<file path="config.mk">
export PLATFORM = asap7
export DESIGN_NAME = fetch_unit_flat
export DESIGN_NICKNAME = d
export VERILOG_FILES = /design/src/rtl/fetch_unit_pkg.sv /design/src/rtl/fetch_unit_if.sv /design/src/rtl/fetch_hold_buf.sv /design/src/rtl/fetch_unit.sv /design/src/flat_wrapper.sv
export SDC_FILE = /design/constraint.sdc
export NUM_CORES = 1
export LEC_CHECK = 0
export CORE_MARGIN = 1
export CORE_UTILIZATION = 35
export CORNER = BC
export CTS_BUF_LIST = BUFx8_ASAP7_75t_R
export DETAILED_ROUTE_END_ITERATION = 8
export DONT_BUFFER_PORTS = 1
export GPL_ROUTABILITY_DRIVEN = 0
export PLACE_DENSITY = 0.47
export SLEW_MARGIN = 40
export SYNTH_ARGS = -nofsm -noshare
export SYNTH_HDL_FRONTEND = slang
export SYNTH_SLANG_ARGS = --single-unit
</file>
<file path="constraint.sdc">
# times in ps, capacitances in fF
create_clock -name clk -period 340 [get_ports clk]
set_input_delay 68 -clock clk [delete_from_list [all_inputs] [get_ports clk]]
set_output_delay 68 -clock clk [all_outputs]
set_load 5 [all_outputs]
</file>
<file path="src/rtl/fetch_unit_pkg.sv">
`default_nettype none
// ============================================================================
// Module   : fetch_unit_pkg
// Brief    : Shared constants and fetch state encoding for the fetch stage.
// Revision : 1.0
// ============================================================================
package fetch_unit_pkg;

    localparam logic [15:0] NOP_INST = 16'h0800;
    localparam logic [4:0]  HALT_OPC = 5'b00000;
    localparam logic [15:0] PC_STEP  = 16'd2;

    typedef enum logic [2:0] {
        S_REQ    = 3'd0,
        S_WAIT   = 3'd1,
        S_HOLD   = 3'd2,
        S_FLUSH  = 3'd3,
        S_HALTED = 3'd4
    } fetch_state_t;

    function automatic logic is_halt(input logic [15:0] inst);
        return inst[15:11] == HALT_OPC;
    endfunction

endpackage
`default_nettype wire

</file>
<file path="src/rtl/fetch_unit_if.sv">
`default_nettype none
// ============================================================================
// Module   : fetch_unit_if
// Brief    : Instruction-memory request/response bus between fetch and imem.
// Revision : 1.0
// ============================================================================
interface fetch_unit_if;

    logic        imem_rd;
    logic [15:0] imem_addr;
    logic        imem_busy;
    logic        imem_done;
    logic [15:0] imem_data;

    modport master (
        output imem_rd,
        output imem_addr,
        input  imem_busy,
        input  imem_done,
        input  imem_data
    );

    modport slave (
        input  imem_rd,
        input  imem_addr,
        output imem_busy,
        output imem_done,
        output imem_data
    );

endinterface
`default_nettype wire

</file>
<file path="src/rtl/fetch_hold_buf.sv">
`default_nettype none
// ============================================================================
// Module   : fetch_hold_buf
// Brief    : 32-bit {inst, PC_inc} buffer with load enable and valid flag.
// Revision : 1.0
// ============================================================================
module fetch_hold_buf (
    input  wire logic        clk,
    input  wire logic        rst,
    input  wire logic        i_load,
    input  wire logic        i_clear,
    input  wire logic [31:0] i_data,
    output logic      [31:0] o_data,
    output logic             o_valid
);

    logic [31:0] r_data;
    logic        r_valid;

    // Load wins over clear so a capture in the same cycle is never lost.
    always_ff @(posedge clk or posedge rst) begin
        if (rst) begin
            r_data  <= 32'h0000_0000;
            r_valid <= 1'b0;
        end else if (i_load) begin
            r_data  <= i_data;
            r_valid <= 1'b1;
        end else if (i_clear) begin
            r_valid <= 1'b0;
        end
    end

    assign o_data  = r_data;
    assign o_valid = r_valid;

endmodule
`default_nettype wire

</file>
<file path="src/rtl/fetch_unit.sv">
`default_nettype none
// ============================================================================
// Module   : fetch_unit
// Brief    : Fetch stage: owns the PC, the imem handshake and the IF/ID feed.
// Revision : 1.0
// ============================================================================
module fetch_unit
    import fetch_unit_pkg::*;
#(
    parameter logic [15:0] RESET_PC = 16'h0000,
    parameter logic [15:0] NOP_INST = fetch_unit_pkg::NOP_INST
) (
    input  wire logic        clk,
    input  wire logic        rst,
    input  wire logic        stall,
    input  wire logic        takeBranch,
    input  wire logic [15:0] branch_target,
    fetch_unit_if.master     imem,
    output logic      [15:0] inst_IF,
    output logic      [15:0] PC_inc_IF,
    output logic             inst_stall
);

    fetch_state_t r_state;
    fetch_state_t w_state_nxt;
    logic [15:0]  r_pc;
    logic [15:0]  w_pc_nxt;
    logic [15:0]  w_pc_inc;
    logic         w_accept;
    logic         w_deliver;
    logic         w_outstanding;
    logic         w_hold_load;
    logic         w_hold_clear;
    logic [31:0]  w_hold_data;
    logic         w_hold_valid;

    assign w_pc_inc       = r_pc + PC_STEP;
    assign imem.imem_rd   = (r_state == S_REQ) && !rst;
    assign imem.imem_addr = r_pc;

    assign w_accept      = imem.imem_rd && !imem.imem_busy;
    assign w_deliver     = imem.imem_done && (w_accept || (r_state == S_WAIT));
    // A request stays in flight until its response arrives, even if squashed.
    assign w_outstanding = (w_accept || (r_state == S_WAIT) || (r_state == S_FLUSH))
                           && !imem.imem_done;

    assign w_hold_load  = w_deliver && stall && !takeBranch;
    assign w_hold_clear = takeBranch || ((r_state == S_HOLD) && !stall);

    fetch_hold_buf u_hold_buf (
        .clk     (clk),
        .rst     (rst),
        .i_load  (w_hold_load),
        .i_clear (w_hold_clear),
        .i_data  ({imem.imem_data, w_pc_inc}),
        .o_data  (w_hold_data),
        .o_valid (w_hold_valid)
    );

    always_ff @(posedge clk or posedge rst) begin
        if (rst) begin
            r_state <= S_REQ;
            r_pc    <= RESET_PC;
        end else begin
            r_state <= w_state_nxt;
            r_pc    <= w_pc_nxt;
        end
    end

    always_comb begin
        w_state_nxt = r_state;
        w_pc_nxt    = r_pc;
        inst_IF     = NOP_INST;
        PC_inc_IF   = r_pc;
        inst_stall  = 1'b1;

        if (takeBranch) begin
            w_pc_nxt    = branch_target & 16'hFFFE;
            w_state_nxt = w_outstanding ? S_FLUSH : S_REQ;
        end else begin
            case (r_state)
                S_REQ, S_WAIT: begin
                    if (w_deliver) begin
                        inst_IF    = imem.imem_data;
                        PC_inc_IF  = w_pc_inc;
                        inst_stall = 1'b0;
                        if (stall) begin
                            w_state_nxt = S_HOLD;
                        end else begin
                            w_pc_nxt    = w_pc_inc;
                            w_state_nxt = is_halt(imem.imem_data) ? S_HALTED : S_REQ;
                        end
                    end else if (w_accept) begin
                        w_state_nxt = S_WAIT;
                    end
                end
                S_HOLD: begin
                    inst_IF    = w_hold_data[31:16];
                    PC_inc_IF  = w_hold_data[15:0];
                    inst_stall = !w_hold_valid;
                    if (!stall) begin
                        w_pc_nxt    = w_pc_inc;
                        w_state_nxt = S_REQ;
                    end
                end
                S_FLUSH: begin
                    if (imem.imem_done) begin
                        w_state_nxt = S_REQ;
                    end
                end
                S_HALTED: begin
                    w_state_nxt = S_HALTED;
                end
                default: begin
                    w_state_nxt = S_REQ;
                end
            endcase
        end
    end

endmodule
`default_nettype wire
</file>
<file path="src/flat_wrapper.sv">
// flat-port wrapper written by rule: the top's interface ports become plain ports
module fetch_unit_flat import fetch_unit_pkg::*;
#(
    parameter logic [15:0] RESET_PC = 16'h0000,
    parameter logic [15:0] NOP_INST = fetch_unit_pkg::NOP_INST
)
  (clk, rst, stall, takeBranch, branch_target, inst_IF, PC_inc_IF, inst_stall, imem_imem_rd, imem_imem_addr, imem_imem_busy, imem_imem_done, imem_imem_data);
  fetch_unit_if imem_i ();
  input  wire logic clk;
  input  wire logic rst;
  input  wire logic stall;
  input  wire logic takeBranch;
  input  wire logic [15:0] branch_target;
  output logic      [15:0] inst_IF;
  output logic      [15:0] PC_inc_IF;
  output logic inst_stall;
  output wire logic [$bits(imem_i.imem_rd)-1:0] imem_imem_rd;
  output wire logic [$bits(imem_i.imem_addr)-1:0] imem_imem_addr;
  input wire logic [$bits(imem_i.imem_busy)-1:0] imem_imem_busy;
  input wire logic [$bits(imem_i.imem_done)-1:0] imem_imem_done;
  input wire logic [$bits(imem_i.imem_data)-1:0] imem_imem_data;
  assign imem_imem_rd = imem_i.imem_rd;
  assign imem_imem_addr = imem_i.imem_addr;
  assign imem_i.imem_busy = imem_imem_busy;
  assign imem_i.imem_done = imem_imem_done;
  assign imem_i.imem_data = imem_imem_data;
  fetch_unit #(.RESET_PC(RESET_PC), .NOP_INST(NOP_INST)) u_core (.clk(clk), .rst(rst), .stall(stall), .takeBranch(takeBranch), .branch_target(branch_target), .imem(imem_i), .inst_IF(inst_IF), .PC_inc_IF(PC_inc_IF), .inst_stall(inst_stall));
endmodule
</file>
---- After elaboration in Yosys (flattened, before gate mapping) ----
Index checks and enable logic that the tools add are counted.
storage, ports and cells
  register bits ........................... 52
  input port bits ......................... 38
  output and inout bits ................... 50
  logic and storage cells ................. 60
cells by class
  add/sub/neg operators ................... 1
  eq/ne operators ......................... 8
  multiplexer cells ....................... 24
  reduce and logical (&&, ||, !) cells .... 23
operator list
  kind                   number
  $mux 16                7
  $pmux 16 s2            3
  $mux 3                 7
  $add 16x2->16 const B  1
  $pmux 3 s4             1
  $logic_and 1x1->1      7
  $eq 3x2->1 const B     2
  $logic_not 1->1        6
  $ne 3x3->1 const B     2
  $logic_not 5->1        1
  $mux 1                 4
  $ne 4x2->1 const B     1
  $eq 3x1->1 const B     1
  $eq 3x3->1 const B     1
  $logic_not 3->1        1
  $logic_or 1x1->1       3
  $ne 3x2->1 const B     1
  $reduce_and 3->1       1
  $reduce_bool 3->1      1
  $mux 2                 1
  $pmux 1 s2             1
  $reduce_and 2->1       1
  $reduce_bool 2->1      1
  $reduce_or 2->1        1

---- Longest topological paths before layout ----
Gate-level depths: netlist of the first run.
  word-level depth ........................ 8
  gate-level depth with buffers ........... 8
  depth with buffers taken out ............ 5

---- Cells and area by module ----
A second synthesis of the first run with hierarchy kept.
unflattened totals
  cell total of the unflattened synthesis .. 368
  area, all modules ....................... 48.347 µm²
by module, submodules not included
  module          times used  cells each  area each (µm²)  seq. area each (µm²)
  fetch_unit      1           227         26.929           6.823
  fetch_hold_buf  1           141         21.418           12.510

---- Worst setup path before layout of the first run ----
Ideal clock, no wire load.
  path kind ............................... in2out
  start ................................... input port rst
  end ..................................... output port imem_imem_rd
  data arrival time ....................... 225.9 ps
  data required time ...................... 272.0 ps
  setup slack ............................. 46.1 ps
  stages .................................. 2
  path buffers ............................ 0
  path through ............................ INVx1 > AND4x1
between the ends
  cells in the longest elaborated chain, start to end .. 2
ends and longest elaborated chain
  element             RTL line            RTL
  start: declaration  flat_wrapper.sv:10  input wire logic rst;
  $logic_not 1->1     fetch_unit.sv:38    assign imem.imem_rd = (r_state == S_REQ) && !rst;
  $logic_and 1x1->1   fetch_unit.sv:38
  end: declaration    flat_wrapper.sv:17  output wire logic [$bits(imem_i.imem_rd)-1:0] imem_imem_rd;
Every way passes these cells.

---- Worst setup path in the final report of the first run ----
  start ................................... register u_core.r_pc[2], in the netlist u_core.imem.imem_addr[2]
  end ..................................... output port PC_inc_IF[12]
between the ends
  cells in the longest elaborated chain, start to end .. 4
ends and longest elaborated chain
  element                   RTL line            RTL
  start: declaration        fetch_unit.sv:26    logic [15:0] r_pc;
  start signal: assignment  fetch_unit.sv:66    r_pc <= w_pc_nxt;
  $add 16x2->16             fetch_unit.sv:37    assign w_pc_inc = r_pc + PC_STEP;
  $mux 16                   fetch_unit.sv:83    if (w_deliver) begin
  $pmux 16 s2               fetch_unit.sv:81    case (r_state)
  $mux 16                   fetch_unit.sv:77    if (takeBranch) begin
  end: declaration          flat_wrapper.sv:15  output logic [15:0] PC_inc_IF;
Every way passes these cells.

==> results of run 1 <==
[routing by layer]
layer,up-vias,routed length [um],GRT usage
M1,1233,-,-
M2,2005,480,0.1845
M3,205,511,0.1410
M4,64,102,0.03422
M5,0,72,0.03116
M6,0,0,0
M7,-,0,0
[metrics by stage]
step | hold slack [ps] | utilization | instances | cell area, sq um | total power [uW]
5_1_grt | 24.12 | 0.3923 | 466 | 50.69 | 999.5
6_report | 26.26 | 0.3923 | 466 | 50.69 | 965.1
4_1_cts | 24.53 | 0.3921 | 466 | 50.67 | 971.3
2_1_floorplan | 37.30 | - | 394 | 48.23 | 758.8
3_3_place_gp | 38.70 | 0.3808 | 458 | 49.21 | 784.9
3_5_place_dp | 38.61 | 0.3808 | 458 | 49.21 | 786.8
[cell type report]
class                   instances  area share
clock buffers                   8     0.02761
inverters                      45     0.03883
multi-input cells             217      0.4492
flip-flops and latches         50      0.3739
well taps                      84     0.04832
tie cells                      52     0.04487
repair buffers                 10     0.01726
[final timing paths]
path	from	end	slack, ps	cells after the start
setup / recovery	u_core.imem.imem_addr[2]	PC_inc_IF[12]	9	5
hold / removal	takeBranch	u_core.r_state[2]	26	1
setup reg to reg	u_core.r_state[0]	u_core.imem.imem_addr[12]	85	6
hold reg to reg	u_core.u_hold_buf.o_data[14]	u_core.u_hold_buf.o_data[14]	39	1
max in group asynchronous	rst	u_core.r_state[0]	254	2
min in group asynchronous	rst	u_core.u_hold_buf.o_data[25]	44	2
[sequential cells by signal, summed over array words and instances, names as in the netlist]
| register | flops |
|---|---|
| u_core.u_hold_buf.o_data | 31 |
| u_core.r_state | 3 |
| u_core.u_hold_buf.o_valid | 1 |
| u_core.imem.imem_addr | 15 |
[logic make-up after synthesis]
group | share of synthesized area
AOI/OAI and AO/OA | 0.2916
and+or+nand+nor | 0.1659
buffers and inverters | 0.09373
DFF | 0.4117
xor gates and xnor gates | 0.03515
other | 0.001900
[power by group through the flow]
stage                     clock network [uW]  registers (uW)  logic, uW
final                                    182             388        395
after global routing                     194             393        412
after CTS                                187             388        396
after detailed placement                   0             393        394
after global placement                     0             392        393
after floorplan                            0             379        380
[worst max-delay path: stages, from the launching register on]
cell                     delay, ps
DFFASRHQNx1_ASAP7_75t_R         55
OR5x1_ASAP7_75t_R               38
OR3x2_ASAP7_75t_R               37
OR3x1_ASAP7_75t_R               36
AO21x1_ASAP7_75t_R              19
AO222x2_ASAP7_75t_R             36
[layout by cell type (no fill, tap or decap), types with 4 or more instances in the layout]
cell | synthesis | layout
NOR2x1_ASAP7_75t_R | 16 | 15
AND2x2_ASAP7_75t_R | 10 | 10
OA21x2_ASAP7_75t_R | 21 | 21
AO221x1_ASAP7_75t_R | 4 | 4
AND3x1_ASAP7_75t_R | 6 | 6
AO222x2_ASAP7_75t_R | 8 | 8
OR2x2_ASAP7_75t_R | 17 | 17
AO21x1_ASAP7_75t_R | 50 | 50
AO32x1_ASAP7_75t_R | 28 | 28
NAND2x1_ASAP7_75t_R | 13 | 13
BUFx8_ASAP7_75t_R | 0 | 8
OR4x1_ASAP7_75t_R | 6 | 6
OR3x1_ASAP7_75t_R | 11 | 10
BUFx3_ASAP7_75t_R | 1 | 10
XNOR2x2_ASAP7_75t_R | 9 | 9
TIEHIx1_ASAP7_75t_R | 1 | 50
DFFASRHQNx1_ASAP7_75t_R | 50 | 50
OAI22x1_ASAP7_75t_R | 7 | 7
INVx1_ASAP7_75t_R | 45 | 45
[what timing repair did]
action                     in CTS  in global routing
setup endpoints to repair       6                  1
resized for setup               1                  2
hold buffers                    0                  0
==> results.py, run 1 <==
metrics = {
    "clock_tree": {
        "tritoncts.num_buffers": 5,
        "number_of_buffers_inserted_by_post_cts_setup_repair": 0,
        "clkTransAtPathRegs_ps": 14,
        "clkSinkCount": 50,
        "htree_num_levels": 2,
        "clk-insertion-delay-late_ps": 38,
        "cts_buffer_depth": 2,
        "ctsRootBufferMaster": "BUFx8_ASAP7_75t_R",
        "cts_tree": "done",
    },
    "global_routing": {
        "first_global_vias": 3178,
        "groute.usage.overall": 0.07902,
        "pin_count_of_the_biggest_net_entering_global_routing": 51,
        "grt_pass1_wl_mm": 1.761,
        "grt_overflow": 0,
    },
    "worst_setup_path": {
        "endpoint_kind": "output port",
        "crit_path_max_fanout": 9,
        "cp.required_ps": 272,
        "timing_worst_setup_path_type": "register to output port",
        "cp-start-kind": "register",
        "critical_path_arrival_ps": 263,
    },
    "synthesis": {
        "synth_top_cells_by_area": "DFFASRHQNx1_ASAP7_75t_R 41%, AO21x1_ASAP7_75t_R 9.5%, AO32x1_ASAP7_75t_R 7.1%, OA21x2_ASAP7_75t_R 4.7%, BUFx2_ASAP7_75t_R 4.3%",
        "synth.largest_area_cell": "DFFASRHQNx1_ASAP7_75t_R",
        "mappedNetlistArea_sq_um": 46.04,
        "synth_sequential_area_ratio": 0.4117,
        "synthesized_instance_count": 344,
        "synth.cells.most_frequent": "50 x AO21x1_ASAP7_75t_R, 50 x DFFASRHQNx1_ASAP7_75t_R, 45 x INVx1_ASAP7_75t_R",
        "avgSynthCellArea_sq_um": 0.1338,
        "async_set_or_reset_register_ratio_after_synthesis": 1.000,
        "synth.ff_latch_count": 50,
        "ys.flop_type": "DFFASRHQNx1_ASAP7_75t_R",
        "synthDominantCellAreaShare": 0.4117,
        "ys_types": 28,
        "yosys_warnings": 1,
    },
    "routing": {
        "route.detailed.vias_per_inst": 7.526,
        "drt.antenna.violating_nets": 0,
        "drtIter0Drc": 97,
        "routed_wire_length_per_instance_um": 2.504,
        "via_count_of_the_routed_design": 3507,
        "detail_route.first_pass.iterations": 4,
        "drc_errors": 0,
        "routed_wl_mm": 1.167,
    },
    "power": {
        "power.share.switching": 0.3781,
        "p_clk_frac": 0.189,
        "sw_power_uw": 364.9,
        "vdd_drop_max_mv": 4.078,
        "power-per-cell-area_nw_per_um2": 19040,
        "seq_power_share": 0.402,
        "p_int_uw": 600.1,
        "p_leak_uw": 0.02381,
        "combPwrFrac": 0.409,
    },
    "die": {
        "num_io_pins": 88,
        "die-width_um": 13.47,
        "floorplan.die_area_sq_um": 181.4,
        "rows": 42,
        "coreArea_sq_um": 129.2,
        "die-height_um": 13.47,
        "floorplan.initialDensity": 0.3564,
    },
    "layout": {
        "design.final.nets": 419,
        "syn2layout_area_growth_pct": 10.10,
        "multi_input_area_sq_um": 22.77,
        "num-fill-cells": 704,
        "ff_latch_area_sq_um": 18.95,
        "antenna-diode-count": 0,
        "drive_above_1_share": 0.2251,
    },
    "timing": {
        "timing.final.ws_setup_ps": 9.008,
        "period_needed_ps": 331.0,
        "report.final.hold_viol_count": 0,
        "period_share": 0.9735,
        "max-slew-margin-rel": 0.5521,
        "timing.setup.tns_ps": 0,
        "tightestPinTransition_ps": 143.3,
        "drv_slew": 0,
        "fmax_ghz": 3.021,
        "clock_skew_ps": 2.181,
        "timing.final.setup_violations": 0,
        "rsz0062_at_grt": "false",
    },
    "hold_path": {
        "hp-class": "input port to register",
    },
    "place": {
        "place_ws_ps": 26.68,
        "hpwl_um": 789.3,
        "number_of_buffers_inserted_by_port_buffering": 0,
    },
    "run_status": {
        "run_status": "completed",
    },
    "run": {
        "maxCapViolCount": 0,
    },
}
Power figures use the tool's default switching activity.
==> run 2: changes to the inputs <==
==> constraint.sdc (replaced) <==
# times in ps, capacitances in fF
create_clock -name clk -period 368 [get_ports clk]
set_input_delay 73.6 -clock clk [delete_from_list [all_inputs] [get_ports clk]]
set_output_delay 73.6 -clock clk [all_outputs]
set_load 5 [all_outputs]
==> results.py, run 2 (synthesized netlist as in run 1, its figures left out) <==
metrics = {
    "place": {
        "place_inst": 454,
        "placed_cell_area_sq_um": 48.86,
        "number_of_buffers_inserted_by_port_buffering": 0,
        "hpwl_um": 801.9,
    },
    "layout": {
        "design.final.nets": 418,
        "antenna-diode-count": 0,
        "most-common-layout-cells": "50 x AO21x1_ASAP7_75t_R, 50 x DFFASRHQNx1_ASAP7_75t_R, 50 x TIEHIx1_ASAP7_75t_R",
        "final_design_area_no_fill_sq_um": 50.17,
        "drive_above_1_share": 0.2158,
        "syn2layout_area_growth_pct": 8.961,
        "largest_reg_flops": 31,
        "instances_no_fill": 464,
    },
    "clock_tree": {
        "tritoncts.num_buffers": 5,
        "cts_buffer_depth": 2,
        "clkTransAtPathRegs_ps": 16,
        "clkSinkCount": 50,
        "htree_num_levels": 2,
        "cts_hold_buffers": 0,
        "ctsRootBufferMaster": "BUFx8_ASAP7_75t_R",
        "clk-insertion-delay-late_ps": 39,
        "cts_tree": "done",
    },
    "routing": {
        "drtIter0Drc": 101,
        "route.detailed.vias_per_inst": 7.483,
        "routed_wl_mm": 1.177,
        "drc_errors": 0,
        "drt.antenna.violating_nets": 0,
        "via_count_of_the_routed_design": 3472,
        "routed_wire_length_per_instance_um": 2.537,
        "detail_route.first_pass.iterations": 4,
    },
    "timing": {
        "timing.final.setup_violations": 0,
        "report.final.hold_viol_count": 0,
        "max-slew-margin-rel": 0.5370,
        "drv_slew": 0,
        "tightestPinTransition_ps": 148.1,
        "clock_skew_ps": 2.460,
        "period_needed_ps": 352.3,
        "period_share": 0.9574,
        "fmax_ghz": 2.838,
        "rsz0062_at_grt": "false",
        "timing.setup.tns_ps": 0,
    },
    "hold_path": {
        "hp-start": "takeBranch",
        "hp-class": "input port to register",
    },
    "die": {
        "rows": 42,
        "die-width_um": 13.47,
        "floorplan.die_area_sq_um": 181.4,
        "num_io_pins": 88,
        "die-height_um": 13.47,
        "floorplan.initialDensity": 0.3564,
        "coreArea_sq_um": 129.2,
    },
    "worst_setup_path": {
        "cp.required_ps": 294,
        "timing_worst_setup_path_type": "register to output port",
        "worstPathBufferInverterCount": 0,
        "worst_setup_path_startpoint": "u_core.imem.imem_addr[2]",
        "regToRegStartpoint": "u_core.r_state[0]",
        "path_cells": "OR5x2, OR3x2, OR3x1, AO21x1, AO222x2",
        "critical_path.reg2reg.endpoint": "u_core.imem.imem_addr[12]",
        "critical_path_arrival_ps": 279,
        "ff2ff_setup_slack_ps": 96,
        "cp-start-kind": "register",
        "crit_path_top_delay_cell": "DFFASRHQNx1_ASAP7_75t_R",
        "worst-path-stages": 5,
        "worst_reg_to_reg_cells": 6,
        "worst_setup_path_endpoint": "PC_inc_IF[12]",
        "endpoint_kind": "output port",
        "max_stage_delay_ps": 55,
        "critical_path.top_delay_family": "simple AND/OR/NAND/NOR gates",
        "crit_path_max_fanout": 9,
    },
    "power": {
        "power-per-cell-area_nw_per_um2": 17090,
        "p_leak_uw": 0.02310,
        "sw_power_uw": 336.3,
        "combPwrFrac": 0.427,
        "p_clk_frac": 0.154,
        "p_int_uw": 521.1,
        "vdd_drop_max_mv": 3.377,
        "power.share.switching": 0.3923,
        "seq_power_share": 0.419,
    },
    "global_routing": {
        "grt_overflow": 0,
        "first_global_vias": 3193,
        "grt_pass1_wl_mm": 1.772,
        "pin_count_of_the_biggest_net_entering_global_routing": 51,
        "groute.usage.overall": 0.07958,
    },
    "run_status": {
        "run_status": "completed",
    },
    "run": {
        "maxCapViolCount": 0,
    },
}
-- run 2: cell types whose count changed in the layout (fill, tap and decap cells not counted), sizes merged --
| cell | before | now |
|---|---|---|
| BUF | 18 | 14 |
| INV | 45 | 47 |
-- run 2: area by class of cell --
cell class	count	area, sq um
fillers	697	79.04
well taps	84	2.449
inverters	45	1.968
clock buffers	5	0.8748
clock inverters	2	0.08748
multi-input cells	217	22.77
tie cells	52	2.274
flip-flops and latches	50	18.95
repair buffers	9	0.7873
-- run 2: what timing repair did --
action,CTS,global route
gates resized for setup,1,2
setup buffers,0,3
pin swaps,0,0
setup endpoints to repair,1,1
hold endpoints to repair,0,0
cloned,0,0
-- run 2: worst min-delay path by stage --
stage	depth (start not counted)	to	slack, ps
CTS	1	u_core.r_state[2]	31
global placement	1	u_core.u_hold_buf.o_data[14]	39
floorplan	1	u_core.u_hold_buf.o_data[14]	37
global route	1	u_core.r_state[2]	32
detailed placement	1	u_core.u_hold_buf.o_data[14]	40
finish	1	u_core.r_state[2]	35
-- run 2: metrics by stage --
step           worst slack [ps]  total power (uW)    util  hold WS [ps]
2_1_floorplan             62.90             701.1       -         37.30
3_3_place_gp              43.34             724.3  0.3781         38.70
3_5_place_dp              41.36             726.8  0.3781         39.58
4_1_cts                   5.419             859.3  0.3857         30.58
5_1_grt                   5.659             886.0  0.3883         31.92
6_report                  15.69             857.4  0.3883         34.85
-- run 2: power by group through the flow --
stage	sequential, uW	clock, uW	combinational [uW]
after global placement	364	0	360
after global routing	364	141	382
final	359	132	366
after detailed placement	365	0	362
after floorplan	350	0	351
after CTS	360	136	363
-- run 2: worst register-to-register path: cells and delay by family (launching register included) --
family | cells | stage delay, ps
DFF | 1 | 73
and+or+nand+nor | 1 | 42
buffers and inverters | 1 | 34
AOI/OAI and AO/OA | 4 | 111
-- run 2: routing by layer --
| metal | share of wire | track usage | up-vias | wire [um] |
|---|---|---|---|---|
| M7 | 0 | 0 | - | 0 |
| M6 | 0 | 0 | 0 | 0 |
| M5 | 0.061 | 0.03440 | 0 | 72 |
| M4 | 0.085 | 0.02826 | 64 | 100 |
| M3 | 0.44 | 0.1489 | 214 | 518 |
| M2 | 0.41 | 0.1804 | 1965 | 486 |
| M1 | - | - | 1229 | - |
==> run 3: changes to the inputs <==
--- a/config.mk
+++ b/config.mk
@@ -5,6 +5,7 @@
 export SDC_FILE = /design/constraint.sdc
 export NUM_CORES = 1
 export LEC_CHECK = 0
+export ABC_AREA = 1
 export CORE_MARGIN = 1
 export CORE_UTILIZATION = 35
 export CORNER = BC
==> results.py, run 3 <==
metrics = {
    "run_status": {
        "run_status": "completed",
    },
    "routing": {
        "drtIter0Drc": 91,
        "drc_errors": 0,
        "routed_wl_mm": 1.145,
        "via_count_of_the_routed_design": 3474,
        "detail_route.first_pass.iterations": 4,
        "routed_wire_length_per_instance_um": 2.120,
        "route.detailed.vias_per_inst": 6.433,
        "dr_wl_m3_um": 526,
        "drt-m2-wl_um": 456,
        "detailroute.wirelength.m4_um": 106,
        "drt.antenna.violating_nets": 0,
    },
    "power": {
        "p_leak_uw": 0.02887,
        "power-per-cell-area_nw_per_um2": 14040,
        "vdd_drop_max_mv": 3.119,
    },
    "worst_setup_path": {
        "worst_reg_to_reg_cells": 7,
        "critical_path_arrival_ps": 280,
        "endpoint_kind": "output port",
        "crit_path_top_delay_cell": "NOR2x1_ASAP7_75t_R",
        "max_stage_delay_ps": 60,
        "cp.required_ps": 294,
        "timing_worst_setup_path_type": "register to output port",
        "path_cells": "INVx2, NAND2x1, INVx1, OAI21x1, NOR2x1, NAND2x1, NAND3x1",
        "cp-start-kind": "register",
        "crit_path_max_fanout": 15,
        "worst_path_most_repeated_cell": "NAND2x1_ASAP7_75t_R",
    },
    "synthesis": {
        "yosys_warnings": 1,
        "synth_sequential_area_ratio": 0.3596,
        "synthDominantCellAreaShare": 0.3596,
        "synth.largest_area_cell": "DFFASRHQNx1_ASAP7_75t_R",
        "avgSynthCellArea_sq_um": 0.1298,
        "synth_most_common_cell": "NAND2x1_ASAP7_75t_R",
        "synth.ff_latch_count": 50,
        "mappedNetlistArea_sq_um": 52.71,
        "synth_top_cells_by_area": "DFFASRHQNx1_ASAP7_75t_R 36%, NAND2x1_ASAP7_75t_R 9.8%, NOR2x1_ASAP7_75t_R 9.1%, AOI21x1_ASAP7_75t_R 6.2%, AO21x1_ASAP7_75t_R 5.6%",
        "synthesized_instance_count": 406,
        "synth.cells.most_frequent": "59 x NAND2x1_ASAP7_75t_R, 55 x NOR2x1_ASAP7_75t_R, 51 x INVx1_ASAP7_75t_R",
        "ys_types": 30,
        "async_set_or_reset_register_ratio_after_synthesis": 1.000,
        "ys.flop_type": "DFFASRHQNx1_ASAP7_75t_R",
    },
    "timing": {
        "max-slew-margin-rel": 0.5273,
        "period_needed_ps": 354.0,
        "timing.final.setup_violations": 0,
        "fmax_ghz": 2.825,
        "timing.setup.tns_ps": 0,
        "clock_skew_ps": 1.740,
        "period_share": 0.9619,
        "drv_slew": 0,
        "tightestPinTransition_ps": 151.3,
        "report.final.hold_viol_count": 0,
        "rsz0062_at_grt": "false",
    },
    "run": {
        "maxCapViolCount": 0,
    },
    "layout": {
        "most-common-layout-cells": "59 x NAND2x1_ASAP7_75t_R, 55 x NOR2x1_ASAP7_75t_R, 52 x INVx1_ASAP7_75t_R",
        "instances_no_fill": 540,
        "mostFrequentLayoutCell": "NAND2x1_ASAP7_75t_R",
        "num-fill-cells": 764,
        "drive_above_1_share": 0.1689,
        "largest_reg_flops": 31,
        "antenna-diode-count": 0,
        "syn2layout_area_growth_pct": 8.879,
        "design.final.nets": 487,
    },
    "hold_path": {
        "timing.hold.worst_path_depth": 1,
        "hp-class": "input port to register",
    },
    "place": {
        "number_of_buffers_inserted_by_port_buffering": 0,
        "hpwl_um": 814.8,
        "place_inst": 532,
    },
    "clock_tree": {
        "number_of_buffers_inserted_by_post_cts_setup_repair": 0,
        "cts_tree": "done",
        "htree_num_levels": 2,
        "ctsRootBufferMaster": "BUFx8_ASAP7_75t_R",
        "tritoncts.num_buffers": 5,
        "clkSinkCount": 50,
        "clkTransAtPathRegs_ps": 14,
        "cts_hold_buffers": 0,
        "cts_repair_resize_count": 0,
        "clk-insertion-delay-late_ps": 38,
        "cts_buffer_depth": 2,
    },
    "die": {
        "num_io_pins": 88,
        "floorplan.initialDensity": 0.3555,
        "rows": 45,
        "die-height_um": 14.27,
        "floorplan.die_area_sq_um": 203.7,
        "coreArea_sq_um": 148.3,
        "die-width_um": 14.27,
    },
    "global_routing": {
        "pin_count_of_the_biggest_net_entering_global_routing": 51,
        "grt_overflow": 0,
        "groute.usage.overall": 0.07003,
        "first_global_vias": 3409,
        "grt_pass1_wl_mm": 1.804,
    },
}
==> run 3: cell types whose count changed after synthesis, moves of 19 or more <==
cell / previous run / this run
AOI21x1_ASAP7_75t_R: 1 / 28
NAND2x1_ASAP7_75t_R: 13 / 59
NOR2x1_ASAP7_75t_R: 16 / 55
OA21x2_ASAP7_75t_R: 21 / 2
==> run 3: kinds of logic after synthesis <==
family	share of synthesized area
buf+inv	0.08603
other cells	0.001660
xor+xnor	0.02739
flops	0.3596
simple gates	0.3259
compound gates	0.1994
==> run 3: report_power, final <==
group          leakage [uW]  internal [uW]  switching, uW
clock              0.000962           75.4           70.2
combinational        0.0221            126            206
sequential          0.00580            273           54.7
total                0.0289            474            331
==> run 3: critical path, delay by kind of cell, from the launching register on <==
kind / cells / cell delay, ps
flops: 1 / 58
compound gates: 1 / 20
buf+inv: 2 / 27
simple gates: 4 / 132
==> run 3: layout make-up <==
class | instances | area, sq um | area share
flip-flops and latches | 50 | 18.95 | 0.3303
clock inverters | 2 | 0.1021 | 0.001778
tie cells | 52 | 2.274 | 0.03963
multi-input cells | 275 | 29.13 | 0.5076
inverters | 58 | 2.639 | 0.04599
repair buffers | 7 | 0.6124 | 0.01067
clock buffers | 6 | 1.050 | 0.01829
well taps | 90 | 2.624 | 0.04573
==> run 3: through the flow <==
stage	setup WS, ps	utilization	power [uW]	instance area [sq um]	hold WS (ps)
global route	2.296	0.3870	835.8	57.39	33.33
CTS	13.08	0.3870	813.4	57.39	34.12
global placement	56.68	0.3793	663.9	56.24	49.14
floorplan	33.89	-	643.1	54.89	47.60
finish	14.02	0.3870	805.9	57.39	35.00
detailed placement	56.70	0.3793	666.7	56.24	49.83
==> run 3: path summary, 6_finish.rpt <==
kind | startpoint | to | slack (ps)
setup / recovery | u_core.r_state[0] | PC_inc_IF[9] | 14
hold / removal | imem_imem_data[2] | u_core.u_hold_buf.o_data[18] | 35
setup reg to reg | u_core.r_state[2] | u_core.imem.imem_addr[10] | 108
hold reg to reg | u_core.u_hold_buf.o_data[12] | u_core.u_hold_buf.o_data[12] | 50
max in group asynchronous | rst | u_core.imem.imem_addr[15] | 283
min in group asynchronous | rst | u_core.imem.imem_addr[1] | 57
==> run 3: per-layer routing <==
metal	part of all wire	global-route usage
M2	0.40	0.1555
M3	0.46	0.1328
M4	0.093	0.03193
M5	0.048	0.02312
M6	0	0
M7	0	0
